This design was run with modified .lib files in place of the original ASAP7 PDK's. Gate delays, capacitances and power were changed (see the excerpt below), so these are not the results of the original ASAP7. The PDK's .lef, .gds and wire RC files are unchanged.

File: src/rtl/usr_seq_ctrl.sv
// ---------------------------------------------------------------------------
// usr_seq_ctrl
// Command sequencer for a universal shift register. A host hands over one
// LOAD / SHR / SHL / ROTR command through a valid/ready handshake. The
// controller then drives the register's mode, parallel data and serial-fill
// inputs for the required number of cycles. When the command completes it
// captures the register contents into `result` and pulses `done`.
//
// Optional feature macro: USR_SEQ_CTRL_ROTATE_EN
//   defined   : ROTR rotates right `cmd_count` times (LSB fed back to MSB)
//   undefined : ROTR is accepted but runs as a count-0 no-op
//
// Ports
//   clk          rising-edge clock
//   reset        asynchronous active-low reset
//   cmd_valid    command present
//   cmd_ready    controller can accept a command (IDLE and out of reset)
//   cmd_op       00 LOAD, 01 SHR, 10 SHL, 11 ROTR
//   cmd_fill     serial fill bit for SHR/SHL
//   cmd_count    shift count (ignored for LOAD)
//   cmd_data     parallel load value
//   sr_mode      register mode: 00 hold, 01 right, 10 left, 11 load
//   sr_data_in   register parallel input (latched cmd_data)
//   sr_sin_left  register left-shift serial input
//   sr_sin_right register right-shift serial input
//   sr_data_out  register contents
//   busy         command in progress
//   done         one-cycle completion pulse
//   result       register contents captured at completion
// ---------------------------------------------------------------------------
module usr_seq_ctrl #(
  parameter int WIDTH = 4,
  parameter int CNT_W = 3
) (
  input  logic             clk,
  input  logic             reset,
  input  logic             cmd_valid,
  output logic             cmd_ready,
  input  logic [1:0]       cmd_op,
  input  logic             cmd_fill,
  input  logic [CNT_W-1:0] cmd_count,
  input  logic [WIDTH-1:0] cmd_data,
  output logic [1:0]       sr_mode,
  output logic [WIDTH-1:0] sr_data_in,
  output logic             sr_sin_left,
  output logic             sr_sin_right,
  input  logic [WIDTH-1:0] sr_data_out,
  output logic             busy,
  output logic             done,
  output logic [WIDTH-1:0] result
);

  localparam logic [1:0] OP_LOAD = 2'b00;
  localparam logic [1:0] OP_SHR  = 2'b01;
  localparam logic [1:0] OP_SHL  = 2'b10;
  localparam logic [1:0] OP_ROTR = 2'b11;

  localparam logic [1:0] MODE_HOLD  = 2'b00;
  localparam logic [1:0] MODE_RIGHT = 2'b01;
  localparam logic [1:0] MODE_LEFT  = 2'b10;
  localparam logic [1:0] MODE_LOAD  = 2'b11;

  localparam logic [CNT_W-1:0] CNT_ZERO = '0;
  localparam logic [CNT_W-1:0] CNT_ONE  = CNT_W'(1);

  typedef enum logic [1:0] {
    S_IDLE  = 2'b00,
    S_LOAD  = 2'b01,
    S_SHIFT = 2'b10,
    S_CAPT  = 2'b11
  } state_e;

  state_e           state_q,  state_d;
  logic [1:0]       op_q,     op_d;
  logic             fill_q,   fill_d;
  logic [CNT_W-1:0] cnt_q,    cnt_d;
  logic [WIDTH-1:0] data_q,   data_d;
  logic [1:0]       mode_q,   mode_d;
  logic             sin_l_q,  sin_l_d;
  logic             sin_r_q,  sin_r_d;
  logic             rot_q,    rot_d;
  logic             busy_q,   busy_d;
  logic             done_q,   done_d;
  logic [WIDTH-1:0] result_q, result_d;

  // Next-state and next-output decode for the sequencer FSM.
  always_comb begin
    state_d  = state_q;
    op_d     = op_q;
    fill_d   = fill_q;
    cnt_d    = cnt_q;
    data_d   = data_q;
    mode_d   = mode_q;
    sin_l_d  = sin_l_q;
    sin_r_d  = sin_r_q;
    rot_d    = rot_q;
    result_d = result_q;
    done_d   = 1'b0;

    case (state_q)
      S_IDLE: begin
        if (cmd_valid) begin
          // Every field is latched on acceptance; later input changes are ignored.
          op_d   = cmd_op;
          fill_d = cmd_fill;
          cnt_d  = cmd_count;
          data_d = cmd_data;
          case (cmd_op)
            OP_LOAD: begin
              state_d = S_LOAD;
              mode_d  = MODE_LOAD;
            end
            OP_SHR: begin
              if (cmd_count != CNT_ZERO) begin
                state_d = S_SHIFT;
                mode_d  = MODE_RIGHT;
                sin_r_d = cmd_fill;
              end else begin
                state_d = S_CAPT;
              end
            end
            OP_SHL: begin
              if (cmd_count != CNT_ZERO) begin
                state_d = S_SHIFT;
                mode_d  = MODE_LEFT;
                sin_l_d = cmd_fill;
              end else begin
                state_d = S_CAPT;
              end
            end
            OP_ROTR: begin
`ifdef USR_SEQ_CTRL_ROTATE_EN
              if (cmd_count != CNT_ZERO) begin
                state_d = S_SHIFT;
                mode_d  = MODE_RIGHT;
                rot_d   = 1'b1;
              end else begin
                state_d = S_CAPT;
              end
`else
              // Rotation not built in: behave as a count-0 command.
              state_d = S_CAPT;
`endif
            end
            default: begin
              state_d = S_CAPT;
            end
          endcase
        end else begin
          state_d = S_IDLE;
        end
      end

      S_LOAD: begin
        state_d = S_CAPT;
        mode_d  = MODE_HOLD;
      end

      S_SHIFT: begin
        // The last shift happens on the edge that leaves SHIFT.
        if (cnt_q <= CNT_ONE) begin
          state_d = S_CAPT;
          mode_d  = MODE_HOLD;
          sin_l_d = 1'b0;
          sin_r_d = 1'b0;
          rot_d   = 1'b0;
        end else begin
          cnt_d = cnt_q - CNT_ONE;
        end
      end

      S_CAPT: begin
        state_d  = S_IDLE;
        result_d = sr_data_out;
        done_d   = 1'b1;
      end

      default: begin
        state_d = S_IDLE;
        mode_d  = MODE_HOLD;
        sin_l_d = 1'b0;
        sin_r_d = 1'b0;
        rot_d   = 1'b0;
      end
    endcase

    busy_d = (state_d != S_IDLE);
  end

  // State, latched command fields and registered outputs.
  always_ff @(posedge clk or negedge reset) begin
    if (!reset) begin
      state_q  <= S_IDLE;
      op_q     <= 2'b00;
      fill_q   <= 1'b0;
      cnt_q    <= CNT_ZERO;
      data_q   <= '0;
      mode_q   <= MODE_HOLD;
      sin_l_q  <= 1'b0;
      sin_r_q  <= 1'b0;
      rot_q    <= 1'b0;
      busy_q   <= 1'b0;
      done_q   <= 1'b0;
      result_q <= '0;
    end else begin
      state_q  <= state_d;
      op_q     <= op_d;
      fill_q   <= fill_d;
      cnt_q    <= cnt_d;
      data_q   <= data_d;
      mode_q   <= mode_d;
      sin_l_q  <= sin_l_d;
      sin_r_q  <= sin_r_d;
      rot_q    <= rot_d;
      busy_q   <= busy_d;
      done_q   <= done_d;
      result_q <= result_d;
    end
  end

  // Ready is forced low while reset is held, even though the state already reads IDLE.
  assign cmd_ready    = reset & (state_q == S_IDLE);
  assign sr_mode      = mode_q;
  assign sr_data_in   = data_q;
  assign sr_sin_left  = sin_l_q;
  // Rotation feeds the live LSB back into the MSB on every shift.
  assign sr_sin_right = rot_q ? sr_data_out[0] : sin_r_q;
  assign busy         = busy_q;
  assign done         = done_q;
  assign result       = result_q;

endmodule

File: config.mk
export PLATFORM = asap7
export DESIGN_NAME = usr_seq_ctrl
export DESIGN_NICKNAME = d
export VERILOG_FILES = /design/src/rtl/usr_seq_ctrl.sv
export SDC_FILE = /design/constraint.sdc
export NUM_CORES = 1
export LEC_CHECK = 0
export BUFFER_PORTS_ARGS = -buffer_cell BUFx2_ASAP7_75t_R
export CAP_MARGIN = 20
export CELL_PAD_IN_SITES_DETAIL_PLACEMENT = 2
export CELL_PAD_IN_SITES_GLOBAL_PLACEMENT = 2
export CORE_MARGIN = 1.5
export CORE_UTILIZATION = 33
export CORNER = WC
export DETAILED_ROUTE_END_ITERATION = 16
export HOLD_SLACK_MARGIN = 2.0
export PLACE_DENSITY_LB_ADDON = 0.1
export SLEW_MARGIN = 20
export SYNTH_ARGS = -nofsm -noshare
export SYNTH_HDL_FRONTEND = slang
export SYNTH_SLANG_ARGS = --single-unit
export TNS_END_PERCENT = 50
export WC_NLDM_LIB_FILES = /design/modified/asap7sc7p5t_AO_RVT_SS_nldm_211120.lib /design/modified/asap7sc7p5t_INVBUF_RVT_SS_nldm_220122.lib /design/modified/asap7sc7p5t_OA_RVT_SS_nldm_211120.lib /design/modified/asap7sc7p5t_SIMPLE_RVT_SS_nldm_211120.lib /design/modified/asap7sc7p5t_SEQ_RVT_SS_nldm_220123.lib
File: constraint.sdc
# times in ps, capacitances in fF
create_clock -name clk -period 365 [get_ports clk]
set_input_delay 54.75 -clock clk [delete_from_list [all_inputs] [get_ports clk]]
set_output_delay 54.75 -clock clk [all_outputs]
set_load 5 [all_outputs]
File: asap7_excerpts/config.mk
# Excerpt of asap7/config.mk
# The design's config.mk overrides what is set with ?=.
export DONT_USE_CELLS          = *x1p*_ASAP7* *xp*_ASAP7*
export DONT_USE_CELLS          += SDF* ICG*
export IO_PLACER_H             ?= M4
export IO_PLACER_V             ?= M5
export PLACE_DENSITY ?= 0.60
export MIN_ROUTING_LAYER       ?= M2
export MIN_CLK_ROUTING_LAYER   ?= M4
export MAX_ROUTING_LAYER       ?= M7
File: asap7_excerpts/tech.lef
# Excerpt of asap7/lef/asap7_tech_1x_201209.lef
LAYER M1
  TYPE ROUTING ;
  DIRECTION VERTICAL ;
  PITCH 0.036 ;
  WIDTH 0.018 ;
END M1
LAYER M2
  TYPE ROUTING ;
  DIRECTION HORIZONTAL ;
  WIDTH 0.018 ;
  PITCH 0.045 0.036 ;
END M2
LAYER M3
  TYPE ROUTING ;
  DIRECTION VERTICAL ;
  PITCH 0.036 ;
  WIDTH 0.018 ;
END M3
LAYER M4
  TYPE ROUTING ;
  DIRECTION HORIZONTAL ;
  PITCH 0.048 ;
  WIDTH 0.024 ;
END M4
LAYER M5
  TYPE ROUTING ;
  DIRECTION VERTICAL ;
  PITCH 0.048 ;
  WIDTH 0.024 ;
END M5
LAYER M6
  TYPE ROUTING ;
  DIRECTION HORIZONTAL ;
  PITCH 0.064 ;
  WIDTH 0.032 ;
END M6
LAYER M7
  TYPE ROUTING ;
  DIRECTION VERTICAL ;
  PITCH 0.064 ;
  WIDTH 0.032 ;
  TYPE ROUTING ;
  DIRECTION VERTICAL ;
END M7
# Excerpt of asap7/lef/asap7sc7p5t_28_R_1x_220121a.lef
SITE asap7sc7p5t
  CLASS CORE ;
  SIZE 0.054 BY 0.270 ;
END asap7sc7p5t
File: asap7_excerpts/setRC.tcl
# Excerpt of asap7/setRC.tcl
# kohm/um and fF/um, for estimates until the routed wires are extracted.
set_layer_rc -layer M2 -resistance 4.62311E-02 -capacitance 1.84542E-01
set_layer_rc -layer M3 -resistance 3.63251E-02 -capacitance 1.53955E-01
set_layer_rc -layer M4 -resistance 2.03083E-02 -capacitance 1.89434E-01
set_layer_rc -layer M5 -resistance 1.93005E-02 -capacitance 1.71593E-01
set_layer_rc -layer M6 -resistance 1.18619E-02 -capacitance 1.76146E-01
set_layer_rc -layer M7 -resistance 1.25311E-02 -capacitance 1.47030E-01
set_wire_rc -signal -resistance 3.23151E-02 -capacitance 1.73323E-01
set_wire_rc -clock -resistance 5.13971E-02 -capacitance 1.44549E-01
File: asap7_excerpts/modified/cells.lib
/* modified .lib: these are not the original PDK's values */
/* Excerpt of the modified library that the flow read. Cells: for some kinds of gate, the type with
   the most instances after synthesis of the first run. It also covers part of the worst setup path
   after layout of the first run. Delay tables are given for some arcs of that path, cut to the rows
   and columns near its slews and loads. Further tables are examples, with their first few index
   points only. Units and nominal conditions, the same in each file, are given once. Other cells,
   attributes and tables are omitted. */
/* /design/modified/asap7sc7p5t_AO_RVT_SS_nldm_211120.lib (modified) */
library (asap7sc7p5t_AO_RVT_SS_nldm_211120) {
  delay_model : table_lookup;
  capacitive_load_unit (1,ff);
  leakage_power_unit : "1pW";
  time_unit : "1ps";
  voltage_unit : "1V";
  nom_voltage : 0.63;
  lu_table_template (delay_template_7x7_x1) {
    variable_1 : input_net_transition;
    variable_2 : total_output_net_capacitance;
  }
  power_lut_template (power_template_7x7_x1) {
    variable_1 : input_transition_time;
    variable_2 : total_output_net_capacitance;
  }
  cell (AO21x1_ASAP7_75t_R) {
    area : 0.08748;
    leakage_power () {
      value : 1212.63;
    }
    pin (Y) {
      direction : output;
      function : "(A1 * A2) + (B)";
      timing () {
        related_pin : "A1";
        timing_sense : positive_unate;
        timing_type : combinational;
        cell_rise (delay_template_7x7_x1) {
          index_1 ("5, 10, 20");
          index_2 ("0.72, 1.44, 2.88");
          values ( \
            "27.474, 33.3203, 44.0915", \
            "28.88, 34.7297, 45.4993", \
            "31.5992, 37.4108, 48.184" \
          );
        }
      }
      internal_power () {
        related_pin : "B";
        when : "(!A1 * !A2)";
        rise_power (power_template_7x7_x1) {
          index_1 ("5, 10, 20");
          index_2 ("0.72, 1.44");
          values ( \
            "0.0817417, 0.0844232", \
            "0.0793739, 0.0821592", \
            "0.0750205, 0.0774849" \
          );
        }
      }
    }
    pin (A1) {
      direction : input;
      capacitance : 0.45791;
    }
    pin (A2) {
      direction : input;
      capacitance : 0.470144;
    }
    pin (B) {
      direction : input;
      capacitance : 0.470935;
    }
  }
}
/* /design/modified/asap7sc7p5t_INVBUF_RVT_SS_nldm_220122.lib (modified) */
library (asap7sc7p5t_INVBUF_RVT_SS_nldm_211120) {
  lu_table_template (delay_template_7x7_x1) {
    variable_1 : input_net_transition;
    variable_2 : total_output_net_capacitance;
  }
  power_lut_template (power_template_7x7_x1) {
    variable_1 : input_transition_time;
    variable_2 : total_output_net_capacitance;
  }
  cell (BUFx2_ASAP7_75t_R) {
    area : 0.0729;
    leakage_power () {
      value : 1074.96;
    }
    pin (Y) {
      direction : output;
      function : "A";
      timing () {
        related_pin : "A";
        timing_sense : positive_unate;
        timing_type : combinational;
        cell_rise (delay_template_7x7_x1) {
          index_1 ("10, 20, 40");
          index_2 ("2.88, 5.76");
          values ( \
            "31.6256, 41.1868", \
            "35.1704, 44.8399", \
            "41.9959, 51.6744" \
          );
        }
      }
    }
    pin (A) {
      direction : input;
      capacitance : 0.47611;
    }
  }
  cell (BUFx3_ASAP7_75t_R) {
    area : 0.08748;
    pin (Y) {
      direction : output;
      function : "A";
      timing () {
        related_pin : "A";
        timing_sense : positive_unate;
        timing_type : combinational;
        cell_rise (delay_template_7x7_x1) {
          index_1 ("20, 40, 80");
          index_2 ("2.88, 5.76, 11.52");
          values ( \
            "30.8771, 37.5719, 50.2205", \
            "37.6256, 44.2903, 56.9299", \
            "47.4832, 54.324, 67.0602" \
          );
        }
      }
    }
    pin (A) {
      direction : input;
      capacitance : 0.552445;
    }
  }
  cell (INVx1_ASAP7_75t_R) {
    area : 0.04374;
    leakage_power () {
      value : 254.577;
    }
    pin (Y) {
      direction : output;
      function : "!A";
      timing () {
        related_pin : "A";
        timing_sense : negative_unate;
        timing_type : combinational;
        cell_rise (delay_template_7x7_x1) {
          index_1 ("5, 10, 20");
          index_2 ("0.72, 1.44, 2.88");
          values ( \
            "7.2533, 10.675, 17.4315", \
            "8.54502, 11.9903, 18.7545", \
            "11.1033, 14.621, 21.4004" \
          );
        }
      }
      internal_power () {
        related_pin : "A";
        rise_power (power_template_7x7_x1) {
          index_1 ("5, 10, 20");
          index_2 ("0.72, 1.44");
          values ( \
            "0.0786203, 0.079834", \
            "0.0763728, 0.0781028", \
            "0.0737976, 0.0749937" \
          );
        }
      }
    }
    pin (A) {
      direction : input;
      capacitance : 0.555615;
    }
  }
}
/* /design/modified/asap7sc7p5t_OA_RVT_SS_nldm_211120.lib (modified) */
library (asap7sc7p5t_OA_RVT_SS_nldm_211120) {
  lu_table_template (delay_template_7x7_x1) {
    variable_1 : input_net_transition;
    variable_2 : total_output_net_capacitance;
  }
  cell (OA211x2_ASAP7_75t_R) {
    area : 0.11664;
    leakage_power () {
      value : 1077.47;
    }
    pin (Y) {
      direction : output;
      function : "(A1 * B * C) + (A2 * B * C)";
      timing () {
        related_pin : "A1";
        timing_sense : positive_unate;
        timing_type : combinational;
        cell_rise (delay_template_7x7_x1) {
          index_1 ("5, 10");
          index_2 ("1.44, 2.88");
          values ( \
            "27.9971, 32.8252", \
            "29.0238, 33.8401" \
          );
        }
      }
    }
    pin (A1) {
      direction : input;
      capacitance : 0.348439;
    }
    pin (A2) {
      direction : input;
      capacitance : 0.37068;
    }
    pin (B) {
      direction : input;
      capacitance : 0.281005;
    }
    pin (C) {
      direction : input;
      capacitance : 0.28887;
    }
  }
}
/* /design/modified/asap7sc7p5t_SIMPLE_RVT_SS_nldm_211120.lib (modified) */
library (asap7sc7p5t_SIMPLE_RVT_SS_nldm_211120) {
  lu_table_template (delay_template_7x7_x1) {
    variable_1 : input_net_transition;
    variable_2 : total_output_net_capacitance;
  }
  cell (AND2x2_ASAP7_75t_R) {
    area : 0.08748;
    leakage_power () {
      value : 1038.89;
    }
    pin (Y) {
      direction : output;
      function : "(A * B)";
    }
    pin (A) {
      direction : input;
      capacitance : 0.51462;
    }
    pin (B) {
      direction : input;
      capacitance : 0.563946;
    }
  }
  cell (AND3x1_ASAP7_75t_R) {
    area : 0.08748;
    pin (Y) {
      direction : output;
      function : "(A * B * C)";
      timing () {
        related_pin : "B";
        timing_sense : positive_unate;
        timing_type : combinational;
        cell_rise (delay_template_7x7_x1) {
          index_1 ("20, 40, 80");
          index_2 ("0.72, 1.44");
          values ( \
            "33.2516, 38.4801", \
            "37.4505, 42.6506", \
            "44.2536, 49.6733" \
          );
        }
      }
    }
    pin (A) {
      direction : input;
      capacitance : 0.630968;
    }
    pin (B) {
      direction : input;
      capacitance : 0.587803;
    }
    pin (C) {
      direction : input;
      capacitance : 0.586894;
    }
  }
  cell (NAND2x1_ASAP7_75t_R) {
    area : 0.08748;
    leakage_power () {
      value : 734.328;
    }
    pin (Y) {
      direction : output;
      function : "(!A) + (!B)";
      timing () {
        related_pin : "A";
        timing_sense : negative_unate;
        timing_type : combinational;
        cell_rise (delay_template_7x7_x1) {
          index_1 ("5, 10");
          index_2 ("0.72, 1.44");
          values ( \
            "11.0202, 14.5146", \
            "12.2307, 15.7551" \
          );
        }
      }
    }
    pin (A) {
      direction : input;
      capacitance : 0.776915;
    }
    pin (B) {
      direction : input;
      capacitance : 0.776533;
    }
  }
  cell (NOR2x1_ASAP7_75t_R) {
    area : 0.08748;
    leakage_power () {
      value : 892.67;
    }
    pin (Y) {
      direction : output;
      function : "(!A * !B)";
      timing () {
        related_pin : "A";
        timing_sense : negative_unate;
        timing_type : combinational;
        cell_rise (delay_template_7x7_x1) {
          index_1 ("5, 10, 20");
          index_2 ("0.72, 1.44");
          values ( \
            "10.8769, 14.5039", \
            "12.1499, 15.8039", \
            "14.3537, 18.035" \
          );
        }
      }
    }
    pin (A) {
      direction : input;
      capacitance : 0.968411;
    }
    pin (B) {
      direction : input;
      capacitance : 0.984324;
    }
  }
  cell (OR3x1_ASAP7_75t_R) {
    area : 0.08748;
    leakage_power () {
      value : 480.696;
    }
    pin (Y) {
      direction : output;
      function : "(A) + (B) + (C)";
      timing () {
        related_pin : "A";
        timing_sense : positive_unate;
        timing_type : combinational;
        cell_rise (delay_template_7x7_x1) {
          index_1 ("5, 10");
          index_2 ("0.72, 1.44");
          values ( \
            "24.0635, 30.1596", \
            "26.245, 32.3711" \
          );
        }
      }
    }
    pin (A) {
      direction : input;
      capacitance : 0.417376;
    }
    pin (B) {
      direction : input;
      capacitance : 0.388286;
    }
    pin (C) {
      direction : input;
      capacitance : 0.388682;
    }
  }
  cell (TIEHIx1_ASAP7_75t_R) {
    area : 0.04374;
    leakage_power () {
      value : 0.519119;
    }
    pin (H) {
      direction : output;
      function : "1";
    }
  }
  cell (XOR2x2_ASAP7_75t_R) {
    area : 0.16038;
    leakage_power () {
      value : 1547.02;
    }
    pin (Y) {
      direction : output;
      function : "(A * !B) + (!A * B)";
      timing () {
        related_pin : "A";
        timing_sense : positive_unate;
        timing_type : combinational;
        when : "!B";
        cell_rise (delay_template_7x7_x1) {
          index_1 ("5, 10, 20");
          index_2 ("1.44, 2.88");
          values ( \
            "24.6214, 29.1723", \
            "25.7071, 30.2482", \
            "27.5773, 32.1183" \
          );
        }
      }
    }
    pin (A) {
      direction : input;
      capacitance : 0.821837;
    }
    pin (B) {
      direction : input;
      capacitance : 0.874121;
    }
  }
}
/* /design/modified/asap7sc7p5t_SEQ_RVT_SS_nldm_220123.lib (modified) */
library (asap7sc7p5t_SEQ_RVT_SS_nldm_220123) {
  lu_table_template (delay_template_7x7) {
    variable_1 : input_net_transition;
    variable_2 : total_output_net_capacitance;
  }
  power_lut_template (passive_power_template_7x1) {
    variable_1 : input_transition_time;
  }
  cell (DFFASRHQNx1_ASAP7_75t_R) {
    area : 0.37908;
    leakage_power () {
      value : 2522.77;
    }
    pin (QN) {
      direction : output;
      function : "IQN";
      timing () {
        related_pin : "CLK";
        timing_sense : non_unate;
        timing_type : rising_edge;
        cell_rise (delay_template_7x7) {
          index_1 ("40, 80");
          index_2 ("2.88, 5.76");
          values ( \
            "86.524, 104.158", \
            "95.1365, 112.771" \
          );
        }
      }
    }
    pin (CLK) {
      direction : input;
      capacitance : 0.464361;
      internal_power () {
        when : "(!D * !RESETN * !SETN * !QN)";
        rise_power (passive_power_template_7x1) {
          index_1 ("5, 10, 20");
          values ( \
            "0.167692, 0.16645, 0.164483" \
          );
        }
      }
    }
    pin (D) {
      direction : input;
      capacitance : 0.564758;
    }
    pin (RESETN) {
      direction : input;
      capacitance : 0.753307;
    }
    pin (SETN) {
      direction : input;
      capacitance : 1.09826;
    }
    ff (IQN,IQNN) {
      clear : "!SETN";
      clocked_on : "CLK";
      next_state : "!D";
      preset : "!RESETN";
    }
  }
}
The following results are with the modified .lib, not the original.
The excerpt's cells in the synthesized netlist of the first run
Cells by type
  INVx1: count 22, area 0.962 sq um
  DFFASRHQNx1: count 19, area 7.203 sq um
  AO21x1: count 17, area 1.487 sq um
  NAND2x1: count 8, area 0.700 sq um
  AND2x2: count 7, area 0.612 sq um
  BUFx2: count 6, area 0.437 sq um
  NOR2x1: count 5, area 0.437 sq um
  OR3x1: count 5, area 0.437 sq um
  AND3x1: count 4, area 0.350 sq um
  XOR2x2: count 3, area 0.481 sq um
  OA211x2: count 2, area 0.233 sq um
  BUFx3: count 1, area 0.087 sq um
  TIEHIx1: count 1, area 0.044 sq um
  other types (12): count 17, area 2.114 sq um
  all cells: count 117, area 15.586 sq um

Cell delays on the worst setup path of the routed design of the first run
With extracted wires. A load is pins plus wire; the timer also models wire resistance, so a delay can differ from the table's value at that load.
Start of the path
  path type: register to output
  launch clock arrival: 68.0 ps
Arcs
  DFFASRHQNx1: timing arc CLK to QN, edge in and out rise to rise, wire delay to the input 0.0 ps, slew at the input 52.9 ps, fanout 5, load capacitance 3.18 fF, cell delay 91.0 ps
  BUFx3: timing arc A to Y, edge in and out rise to rise, wire delay to the input 0.3 ps, slew at the input 53.1 ps, fanout 5, load capacitance 3.74 fF, cell delay 42.7 ps
  AND3x1: timing arc B to Y, edge in and out rise to rise, wire delay to the input 0.2 ps, slew at the input 25.3 ps, fanout 1, load capacitance 0.51 fF, cell delay 32.8 ps
  BUFx2: timing arc A to Y, edge in and out rise to rise, wire delay to the input 0.0 ps, slew at the input 16.7 ps, fanout 1, load capacitance 5.51 fF, cell delay 42.3 ps
At the end point
  data arrival time: 278.4 ps
  data required time: 310.2 ps
  path slack: 31.8 ps

The following results are with the modified .lib, not the original.
==> metrics, run 1 <==
Req. time, crit path=about 310 ps; clock latency on the worst-skew pair=slightly below 70 ps; Final Hold Fails=0; share of post-route cells with drive strength above 1=0.349; number of DRC markers in iteration 0=21; Antenna Violating Nets Remaining=0; register bit total from synthesis=19; Avg Cell Area, Syn=~0.13 sq um; PortBufs=31; reg2reg setup slack=about 48 ps; Synth cell types=25; final setup margin=about 32 ps; DR pass1 iterations=3; Final min period=~330 ps; number of global-route vias before repair=about 1300; Arr. time, crit path=278 ps; synthesized area=between 15 and 20 sq um; worst-case reg-to-reg path depth=5; clock transition at the registers of the reported paths=~53 ps; Max Slew Vio Count=0; hold_buf cts=0; Die Ht=9.87 microns; H-Tree Level Count=1; die area=between 90 and 100 sq um; core footprint=approximately 46 sq um; Crit Reg-Reg Startpoint=state_q[0]; post-route setup TNS=0 ps; largest net degree at the start of global routing=20; vias per std cell=between 5 and 6; M4 WL post-DR=approximately 19 microns; CTS resizes=0; outcome=completed; CP startpoint kind=flop; fin crit share=0.913; die width=just under 10 microns; Row Count=25; Post-Place Setup Slack=40.5 ps; Worst-Margin Slew=98.8 ps; Residual DRC=0; CTS tree=done; CTS buffer count=3; GRT Util Overall=0.0480; CP Capture Type=primary output; f_max=~3 GHz; LEAKAGE=0.101 uW; io pins=32; Layout area overhead=30.8%; postcts setup bufs=0; clock buffer depth=2; Seq/Total Area, Yosys=0.462; crit path kind=flop to primary output; unrepaired setup endpoints after global routing=no; Worst R2R End=sr_mode[0]; Final Core Density=0.440; dpl cells=213; total routed wirelength=approximately 360 microns; nets@finish=roughly 190; diodes inserted=0; Max VDD drop=1.80 mV; WL M3=approximately 190 microns; Slew headroom=0.691; Final Hold Slack=between 15 and 20 ps; power density over the cells=around 13000 mW/mm^2; Setup violations, final=0; CTS Sinks=19; MaxCap Viol Count=0; clk root buf=BUFx2; starting utilization of the core area=0.337; CP max FO=5; first-pass GRT wire length=601 microns; Worst Skew=6.84 ps; WL M2=139 microns; total grt overflow=0; post-synthesis cell count=117; Detailed Place HPWL=about 300 microns; post-route insts no fill=between 200 and 250; Placer Congestion=0.506; worst hold path class=input port to async pin; routed vias=~1200; WL per Instance=approximately 1.7 microns; warnings from Yosys=1
==> flip-flops by register name, summed over array words and instances (netlist names) <==
signal	count
result	4
sr_data_in	4
cnt_q	3
sr_mode	2
state_q	2
busy	1
done	1
sin_r_q	1
sr_sin_left	1
==> layout make-up <==
cell class / instances / area, sq um
Tie cell: 19 / 0.831
Inverter: 22 / 0.962
Multi-Input combinational cell: 68 / 6.85
Tap cell: 50 / 1.46
Timing Repair Buffer: 37 / 2.78
Sequential cell: 19 / 7.20
Clock buffer: 4 / 0.292
Fill cell: 324 / 25.9
==> kinds of logic after synthesis <==
family                    after synthesis  synth area share
other                                   1           0.00281
DFF                                    19             0.462
and+or+nand+nor                        37             0.219
xor gates and xnor gates                4            0.0412
buffers and inverters                  29            0.0954
AOI/OAI and AO/OA                      27             0.180
==> cells in the mapped netlist <==
cell	n	area [sq um]
INVx1	22	0.962
AO21x1	17	1.49
XNOR2x2	1	0.160
NAND3x1	1	0.160
OR4x1	1	0.102
BUFx3	1	0.0875
AND5x1	2	0.233
NOR2x1	5	0.437
XOR2x2	3	0.481
OR3x1	5	0.437
BUFx2	6	0.437
AO221x2	1	0.160
DFFASRHQNx1	19	7.20
TIEHIx1	1	0.0437
AND4x1	2	0.204
AND2x2	7	0.612
OR2x2	2	0.175
AOI221x1	1	0.204
OA211x2	2	0.233
AND3x1	4	0.350
NAND2x1	8	0.700
OA21x2	1	0.102
AOI21x1	2	0.233
OA22x2	1	0.146
AO32x1	2	0.233
==> worst max-delay path by stage <==
| stage | end | startpoint |
|---|---|---|
| 2_1_floorplan | sr_mode[0] | state_q[0] |
| 3_3_place_gp | sr_mode[0] | cmd_count[0] |
| 3_5_place_dp | sr_mode[0] | cmd_count[0] |
| 4_1_cts | cmd_ready | state_q[1] |
| 5_1_grt | cmd_ready | state_q[1] |
| 6_report | cmd_ready | state_q[1] |
==> cell usage in the layout (no fill, tap or decap) <==
cell         count
NAND3x1          1
AO221x2          1
AOI221x1         1
NAND2x1          8
OA21x2           1
OR2x2            2
AND2x2           7
AO21x1          17
DFFASRHQNx1     19
AND4x1           2
AO32x1           2
XOR2x2           3
XNOR2x2          1
OA22x2           1
OR3x1            5
BUFx2           35
OR4x1            1
NOR2x1           5
AND3x1           4
AOI21x1          2
INVx1           22
AND5x1           2
TIEHIx1         19
OA211x2          2
BUFx3            6
==> worst max-delay path: stages, from the launching register on <==
cell	delay (ps)
DFFASRHQNx1	91
BUFx3	43
AND3x1	33
BUFx2	42
==> per-layer routing <==
metal,global-route usage,share of wire,vias to the layer above
M3,0.101,0.51,52
M2,0.0960,0.38,626
M1,-,-,465
M6,0,0,0
M7,0,0,-
M4,0.0148,0.052,23
M5,0.0204,0.050,0
==> where the power goes <==
group | leakage (uW) | internal (uW) | switching (uW)
Sequential | 0.0280 | 64.3 | 17.1
Clock | 0.00215 | 6.09 | 15.0
Combinational | 0.0705 | 69.4 | 93.3
Total | 0.101 | 140 | 125
==> stage by stage <==
| step | area, sq um | power (uW) |
|---|---|---|
| global route | 20.4 | 280 |
| global placement | 19.9 | 240 |
| CTS | 20.2 | 266 |
| detailed placement | 19.9 | 244 |
| finish | 20.4 | 265 |
| floorplan | 16.4 | 214 |
No activity file was read; power rests on OpenSTA's default activity.
==> run 2: changes to the inputs <==
--- a/config.mk
+++ b/config.mk
@@ -7,14 +7,12 @@
 export LEC_CHECK = 0
 export BUFFER_PORTS_ARGS = -buffer_cell BUFx2_ASAP7_75t_R
 export CAP_MARGIN = 20
-export CELL_PAD_IN_SITES_DETAIL_PLACEMENT = 2
-export CELL_PAD_IN_SITES_GLOBAL_PLACEMENT = 2
 export CORE_MARGIN = 1.5
-export CORE_UTILIZATION = 33
+export CORE_UTILIZATION = 45
 export CORNER = WC
 export DETAILED_ROUTE_END_ITERATION = 16
 export HOLD_SLACK_MARGIN = 2.0
-export PLACE_DENSITY_LB_ADDON = 0.1
+export PLACE_DENSITY = 0.71
 export SLEW_MARGIN = 20
 export SYNTH_ARGS = -nofsm -noshare
 export SYNTH_HDL_FRONTEND = slang
==> constraint.sdc (replaced) <==
# times in ps, capacitances in fF
create_clock -name clk -period 404 [get_ports clk]
set_input_delay 60.6 -clock clk [delete_from_list [all_inputs] [get_ports clk]]
set_output_delay 60.6 -clock clk [all_outputs]
set_load 5 [all_outputs]
The following results are with the modified .lib, not the original.
==> run 2 against run 1 <==
Compared with the run above:
- register-to-register slack improved by 24 ps
- utilization increased by 16 points
- sequential power decreased by 5.9%
- critical endpoint unchanged
- worst setup slack gained 23 ps
- critical path type unchanged
- combinational power fell by 16%
- global-route usage rose by 0.14 points
- worst hold slack better by 3.4 ps
- first-iteration DRC count increased by 71%
- count of clock-buffer cells in the layout is 1 lower
- clock power decreased by 9%
==> metrics, run 2 (same netlist as run 1, synthesis figures left out) <==
Detailed Place HPWL=254 microns (-13%); Final Core Density=0.599 (+0.158); first-pass GRT wire length=498 microns (-17%); CTS resizes=0 (unchanged); io pins=32 (unchanged); share of post-route cells with drive strength above 1=0.333 (-0.0158); fin crit share=0.865; Max VDD drop=7.47 mV (+310%); unrepaired setup endpoints after global routing=no; PortBufs=31 (unchanged); most common cell after layout, fill and taps aside=BUFx2; WL per Instance=1.49 microns (-10%); Row Count=21 (-16%); total routed wirelength=308 microns (-15%); clock latency on the worst-skew pair=69 ps (about the same); Die Ht=8.89 microns (-10%); die area=78.9 sq um (-19%); worst hold path class=input port to flop; CP Capture Type=primary output; nets@finish=183 (-2.1%); hold_buf cts=0 (unchanged); crit path kind=flop to primary output; CTS buffer count=3 (unchanged); most frequent cells in the layout=BUFx2, INVx1, DFFASRHQNx1, TIEHIx1, AO21x1; outcome=completed; clk root buf=BUFx2; routed vias=1159 (-0.60%); Final min period=~350 ps; Arr. time, crit path=289 ps (+10 ps); power density over the cells=11800 mW/mm^2 (-9.5%); fillers=184 (-43%); MaxCap Viol Count=0 (unchanged); Max Slew Vio Count=0 (unchanged); CP max FO=13 (+8); CP startpoint kind=flop; dpl cells=203 (-4.7%); vias per std cell=5.60 (+5.2%); starting utilization of the core area=0.471 (+0.135); number of global-route vias before repair=1111 (-12%); f_max=between 2 and 3 GHz; Residual DRC=0 (unchanged); Req. time, crit path=343 ps (+33 ps); CTS Sinks=19 (unchanged); number of DRC markers in iteration 0=36 (+71%); CTS tree=done; DR pass1 iterations=2 (-1); Worst-Margin Slew=119 ps (+20.1 ps); core footprint=33.1 sq um (-29%); Layout area overhead=27.0%; Placer Congestion=0.508 (+0.24%); post-route setup TNS=0 ps (unchanged); Final Hold Slack=22.7 ps (+3.44 ps); Final Hold Fails=0 (unchanged); die width=8.89 microns (-10%); GRT Util Overall=0.0494 (+0.00135); LEAKAGE=0.0970 uW (-3.6%); H-Tree Level Count=1 (unchanged); postcts setup bufs=0 (unchanged); Worst Skew=6.63 ps (-0.216 ps); clock buffer depth=2 (unchanged); Antenna Violating Nets Remaining=0 (unchanged); diodes inserted=0 (unchanged); largest net degree at the start of global routing=20 (unchanged); post-route insts no fill=207 (-5.5%); Slew headroom=0.628 (-0.0630); clock transition at the registers of the reported paths=55 ps (+2 ps); total grt overflow=0 (unchanged); Setup violations, final=0 (unchanged)
## run 2: worst paths after layout
kind | end | from | slack [ps] | cells after the start
setup reg to reg | sr_mode[0] | state_q[0] | 72 | 5
setup / recovery | cmd_ready | state_q[1] | 54 | 2
min in group asynchronous | cnt_q[0] | reset | 24 | 2
hold reg to reg | sr_mode[0] | sr_mode[0] | 69 | 1
hold / removal | result[3] | sr_data_out[3] | 23 | 2
max in group asynchronous | sr_mode[0] | reset | 348 | 2
## run 2: stage by stage
step                      power [uW]  instance area, sq um  setup slack [ps]
after floorplan                  193                  16.4               105
after global placement           213                  19.5              78.9
after detailed placement         216                  19.5              72.8
after CTS                        235                  19.8              54.1
after global routing             244                  19.8              40.9
final                            233                  19.8              54.5
## run 2: critical path, cell delays in order (launching register included)
cell         delay [ps]
DFFASRHQNx1         124
AND3x1               51
BUFx2                44
## run 2: layer usage
layer / routed length, microns / up-vias / track usage
M1: - / 457 / -
M7: 0 / - / 0
M4: 22 / 23 / 0.0168
M5: 20 / 0 / 0.0194
M6: 0 / 0 / 0
M2: 115 / 614 / 0.101
M3: 150 / 65 / 0.103
## run 2: final cells by class
type | count | area [sq um] | share of cell area
multi-input cells | 68 | 6.85 | 0.346
clock inverters | 1 | 0.0729 | 0.00368
inverters | 22 | 0.962 | 0.0486
well taps | 42 | 1.22 | 0.0619
tie cells | 19 | 0.831 | 0.0420
clock buffers | 3 | 0.219 | 0.0110
repair buffers | 33 | 2.43 | 0.123
flip-flops and latches | 19 | 7.20 | 0.364
## run 2: where the power goes
part,switching (uW),internal [uW]
combinational,78.1,59.1
sequential,18.5,58.1
clock,14.4,4.91
==> run 3: changes to the inputs <==
--- a/config.mk
+++ b/config.mk
@@ -5,6 +5,7 @@
 export SDC_FILE = /design/constraint.sdc
 export NUM_CORES = 1
 export LEC_CHECK = 0
+export ABC_AREA = 1
 export BUFFER_PORTS_ARGS = -buffer_cell BUFx2_ASAP7_75t_R
 export CAP_MARGIN = 20
 export CORE_MARGIN = 1.5
@@ -12,7 +13,8 @@
 export CORNER = WC
 export DETAILED_ROUTE_END_ITERATION = 16
 export HOLD_SLACK_MARGIN = 2.0
-export PLACE_DENSITY = 0.71
+export MAX_ROUTING_LAYER = M5
+export PLACE_DENSITY = 0.69
 export SLEW_MARGIN = 20
 export SYNTH_ARGS = -nofsm -noshare
 export SYNTH_HDL_FRONTEND = slang
==> constraint.sdc (replaced) <==
# times in ps, capacitances in fF
create_clock -name clk -period 404 [get_ports clk]
set_input_delay 20.2 -clock clk [delete_from_list [all_inputs] [get_ports clk]]
set_output_delay 20.2 -clock clk [all_outputs]
set_load 5 [all_outputs]
The following results are with the modified .lib, not the original.
==> run 3 against run 2 <==
Compared with the run above:
- sequential cell count unchanged
- cell area up 22%
- fmax up 18%
- count of clock-buffer cells in the layout unchanged
- register-to-register slack better by 55 ps
- first-iteration DRC count down 78%
- critical path type unchanged
- critical path depth unchanged
==> metrics, run 3 <==
outcome=completed; Arr. time, crit path=277 ps (-12 ps); Sw Pwr=144 uW (+29%); clock transition at the registers of the reported paths=58 ps (+3 ps); vias per std cell=5.05 (-9.7%); clock latency on the worst-skew pair=71 ps (+2 ps); total routed wirelength=334 microns (+8.4%); most common cell after layout, fill and taps aside=BUFx2; crit path kind=flop to primary output; Max Slew Vio Count=0 (unchanged); top post-synthesis cells by area=DFFASRHQNx1, NAND2x1, OAI21x1; power density over the cells=11200 mW/mm^2 (-5.3%); DR pass1 iterations=3 (+1); logic gate share of total power=0.646 (+0.057); clock share of power=0.073 (-0.010); postcts setup bufs=0 (unchanged); fillers=205 (+11%); total grt overflow=0 (unchanged); Antenna Violating Nets Remaining=0 (unchanged); CP Capture Type=primary output; Synth cell types=20 (-20%); GRT Util Overall=0.0666 (+0.0172); Synth Flop Type=DFFASRHQNx1; Req. time, crit path=384 ps (+40 ps); Setup violations, final=0 (unchanged); MaxCap Viol Count=0 (unchanged); CTS resizes=0 (unchanged); Seq pwr share=0.280 (-0.049); H-Tree Level Count=1 (unchanged); routed vias=1304 (+13%); CP startpoint kind=flop; CTS Sinks=19 (unchanged); Layout area overhead=32.6%; Avg Cell Area, Syn=0.130 sq um (-2.4%); die width=9.36 microns (+5.4%); Synth area leader=DFFASRHQNx1; first-pass GRT wire length=580 microns (+16%); share of post-route cells with drive strength above 1=0.382 (+0.0487); nets@finish=230 (+26%); fin crit share=0.735 (-0.131); hold_buf cts=24 (+24); starting utilization of the core area=0.464 (-0.00722); largest net degree at the start of global routing=20 (unchanged); clk root buf=BUFx2; Crit Reg-Reg Startpoint=state_q[1]; Max VDD drop=3.62 mV (-52%); Detailed Place HPWL=253 microns (-0.35%); io pins=32 (unchanged); Setup crit start=state_q[1]; number of global-route vias before repair=1335 (+20%); CTS tree=done; post-route setup TNS=0 ps (unchanged); WL per Instance=1.29 microns (-13%); Yosys top cell area share=0.396 (-0.0666); Register Area=7.20 sq um (unchanged); CTS buffer count=3 (unchanged); placed cell area=22.1 sq um (+13%); die area=87.6 sq um (+11%); most frequent cells in the layout=BUFx2, NAND2x1, INVx1; LEAKAGE=0.117 uW (+21%); core footprint=39.2 sq um (+19%); post-synthesis cell count=140 (+20%); Worst-Margin Slew=134 ps (+14.8 ps); PortBufs=31 (unchanged); synthesized area=18.2 sq um (+17%); Die Ht=9.36 microns (+5.4%); register bit total from synthesis=19 (unchanged); reg2reg setup slack=127 ps (+55 ps); Final Hold Fails=0 (unchanged); Sw Share=0.533 (+0.0572); P_int=126 uW (+2.9%); worst hold path class=input port to flop; diodes inserted=0 (unchanged); Slew headroom=0.582 (-0.0463); f_max=3.37 GHz (+18%); clock buffer depth=2 (unchanged); Row Count=23 (+9.5%); top-count cell post-synth=NAND2x1; warnings from Yosys=1 (unchanged); Placer Congestion=0.543 (+7.0%); Seq/Total Area, Yosys=0.396 (-0.0666); Async S/R FF share, synth=1.00 (unchanged); Final min period=297 ps (-52.7 ps); number of DRC markers in iteration 0=8 (-78%); top cells by count, synth=NAND2x1, INVx1, DFFASRHQNx1; unrepaired setup endpoints after global routing=no; post-route cell area=24.1 sq um (+22%); Residual DRC=0 (unchanged); hold wc startpoint=cmd_count[1]; Worst Skew=7.74 ps (+1.11 ps); CP max FO=6 (-7); multi-input logic area=9.03 sq um (+32%)
-- run 3: changes by cell type in the layout (fill, tap and decap cells not counted), moves of 4 or more --
cell / before / now
INVx1: 22 / 27
OR3x1: 5 / 0
NAND3x1: 1 / 6
AO21x1: 17 / 4
NAND2x1: 8 / 33
OAI21x1: 0 / 13
NAND2x2: 0 / 4
OA21x2: 1 / 5
BUFx2: 34 / 58
-- run 3: path summary, 6_finish.rpt --
path,endpoint,cells after the start
setup / recovery,cmd_ready,2
hold / removal,cnt_q[1],6
setup reg to reg,sr_data_in[2],5
hold reg to reg,sr_mode[0],3
max in group asynchronous,sr_data_in[2],3
min in group asynchronous,sr_sin_left,3
-- run 3: layer usage --
layer | routed length (microns) | GRT usage
M5 | 20 | 0.0232
M2 | 126 | 0.102
M3 | 172 | 0.107
M6 | 0 | -
M4 | 16 | 0.0158
M7 | 0 | -
-- run 3: cell type report --
cell class              count  share of cell area
well taps                  46              0.0556
tie cells                  19              0.0344
clock inverters             1             0.00302
clock buffers               3             0.00906
repair buffers             55               0.166
inverters                  31              0.0598
flip-flops and latches     19               0.298
multi-input cells          84               0.374
-- run 3: cells by family (layout without fill, tap and decap cells) --
group                  Yosys count  count (layout)  share of synthesized area
other                            1              19                    0.00240
AND/OR/NAND/NOR                 59              59                      0.339
AO/OA/AOI/OAI                   22              22                      0.131
buffers and inverters           36              90                      0.106
flip-flops                      19              19                      0.396
XOR/XNOR                         3               3                     0.0264
-- run 3: power groups by stage --
stage	Clock, uW	Combinational [uW]	Sequential [uW]
4_1_cts	20.5	176	75.7
3_3_place_gp	0	169	76.2
5_1_grt	21.4	186	77.4
2_1_floorplan	0	154	72.1
3_5_place_dp	0	171	76.9
6_report	19.8	174	75.6
-- run 3: critical path, stage by stage (launching register included) --
cell         delay, ps
DFFASRHQNx1        116
AND3x1              46
BUFx2               43
-- run 3: through the flow --
stage          power (uW)  hold slack [ps]  instances  setup slack (ps)  utilization
2_1_floorplan         226            -2.12        158               152            -
3_3_place_gp          245             54.4        230               140        0.563
3_5_place_dp          248             54.4        230               136        0.563
4_1_cts               272             12.7        258               104        0.615
5_1_grt               285             14.6        258              96.4        0.615
6_report              269             14.9        258               107        0.615
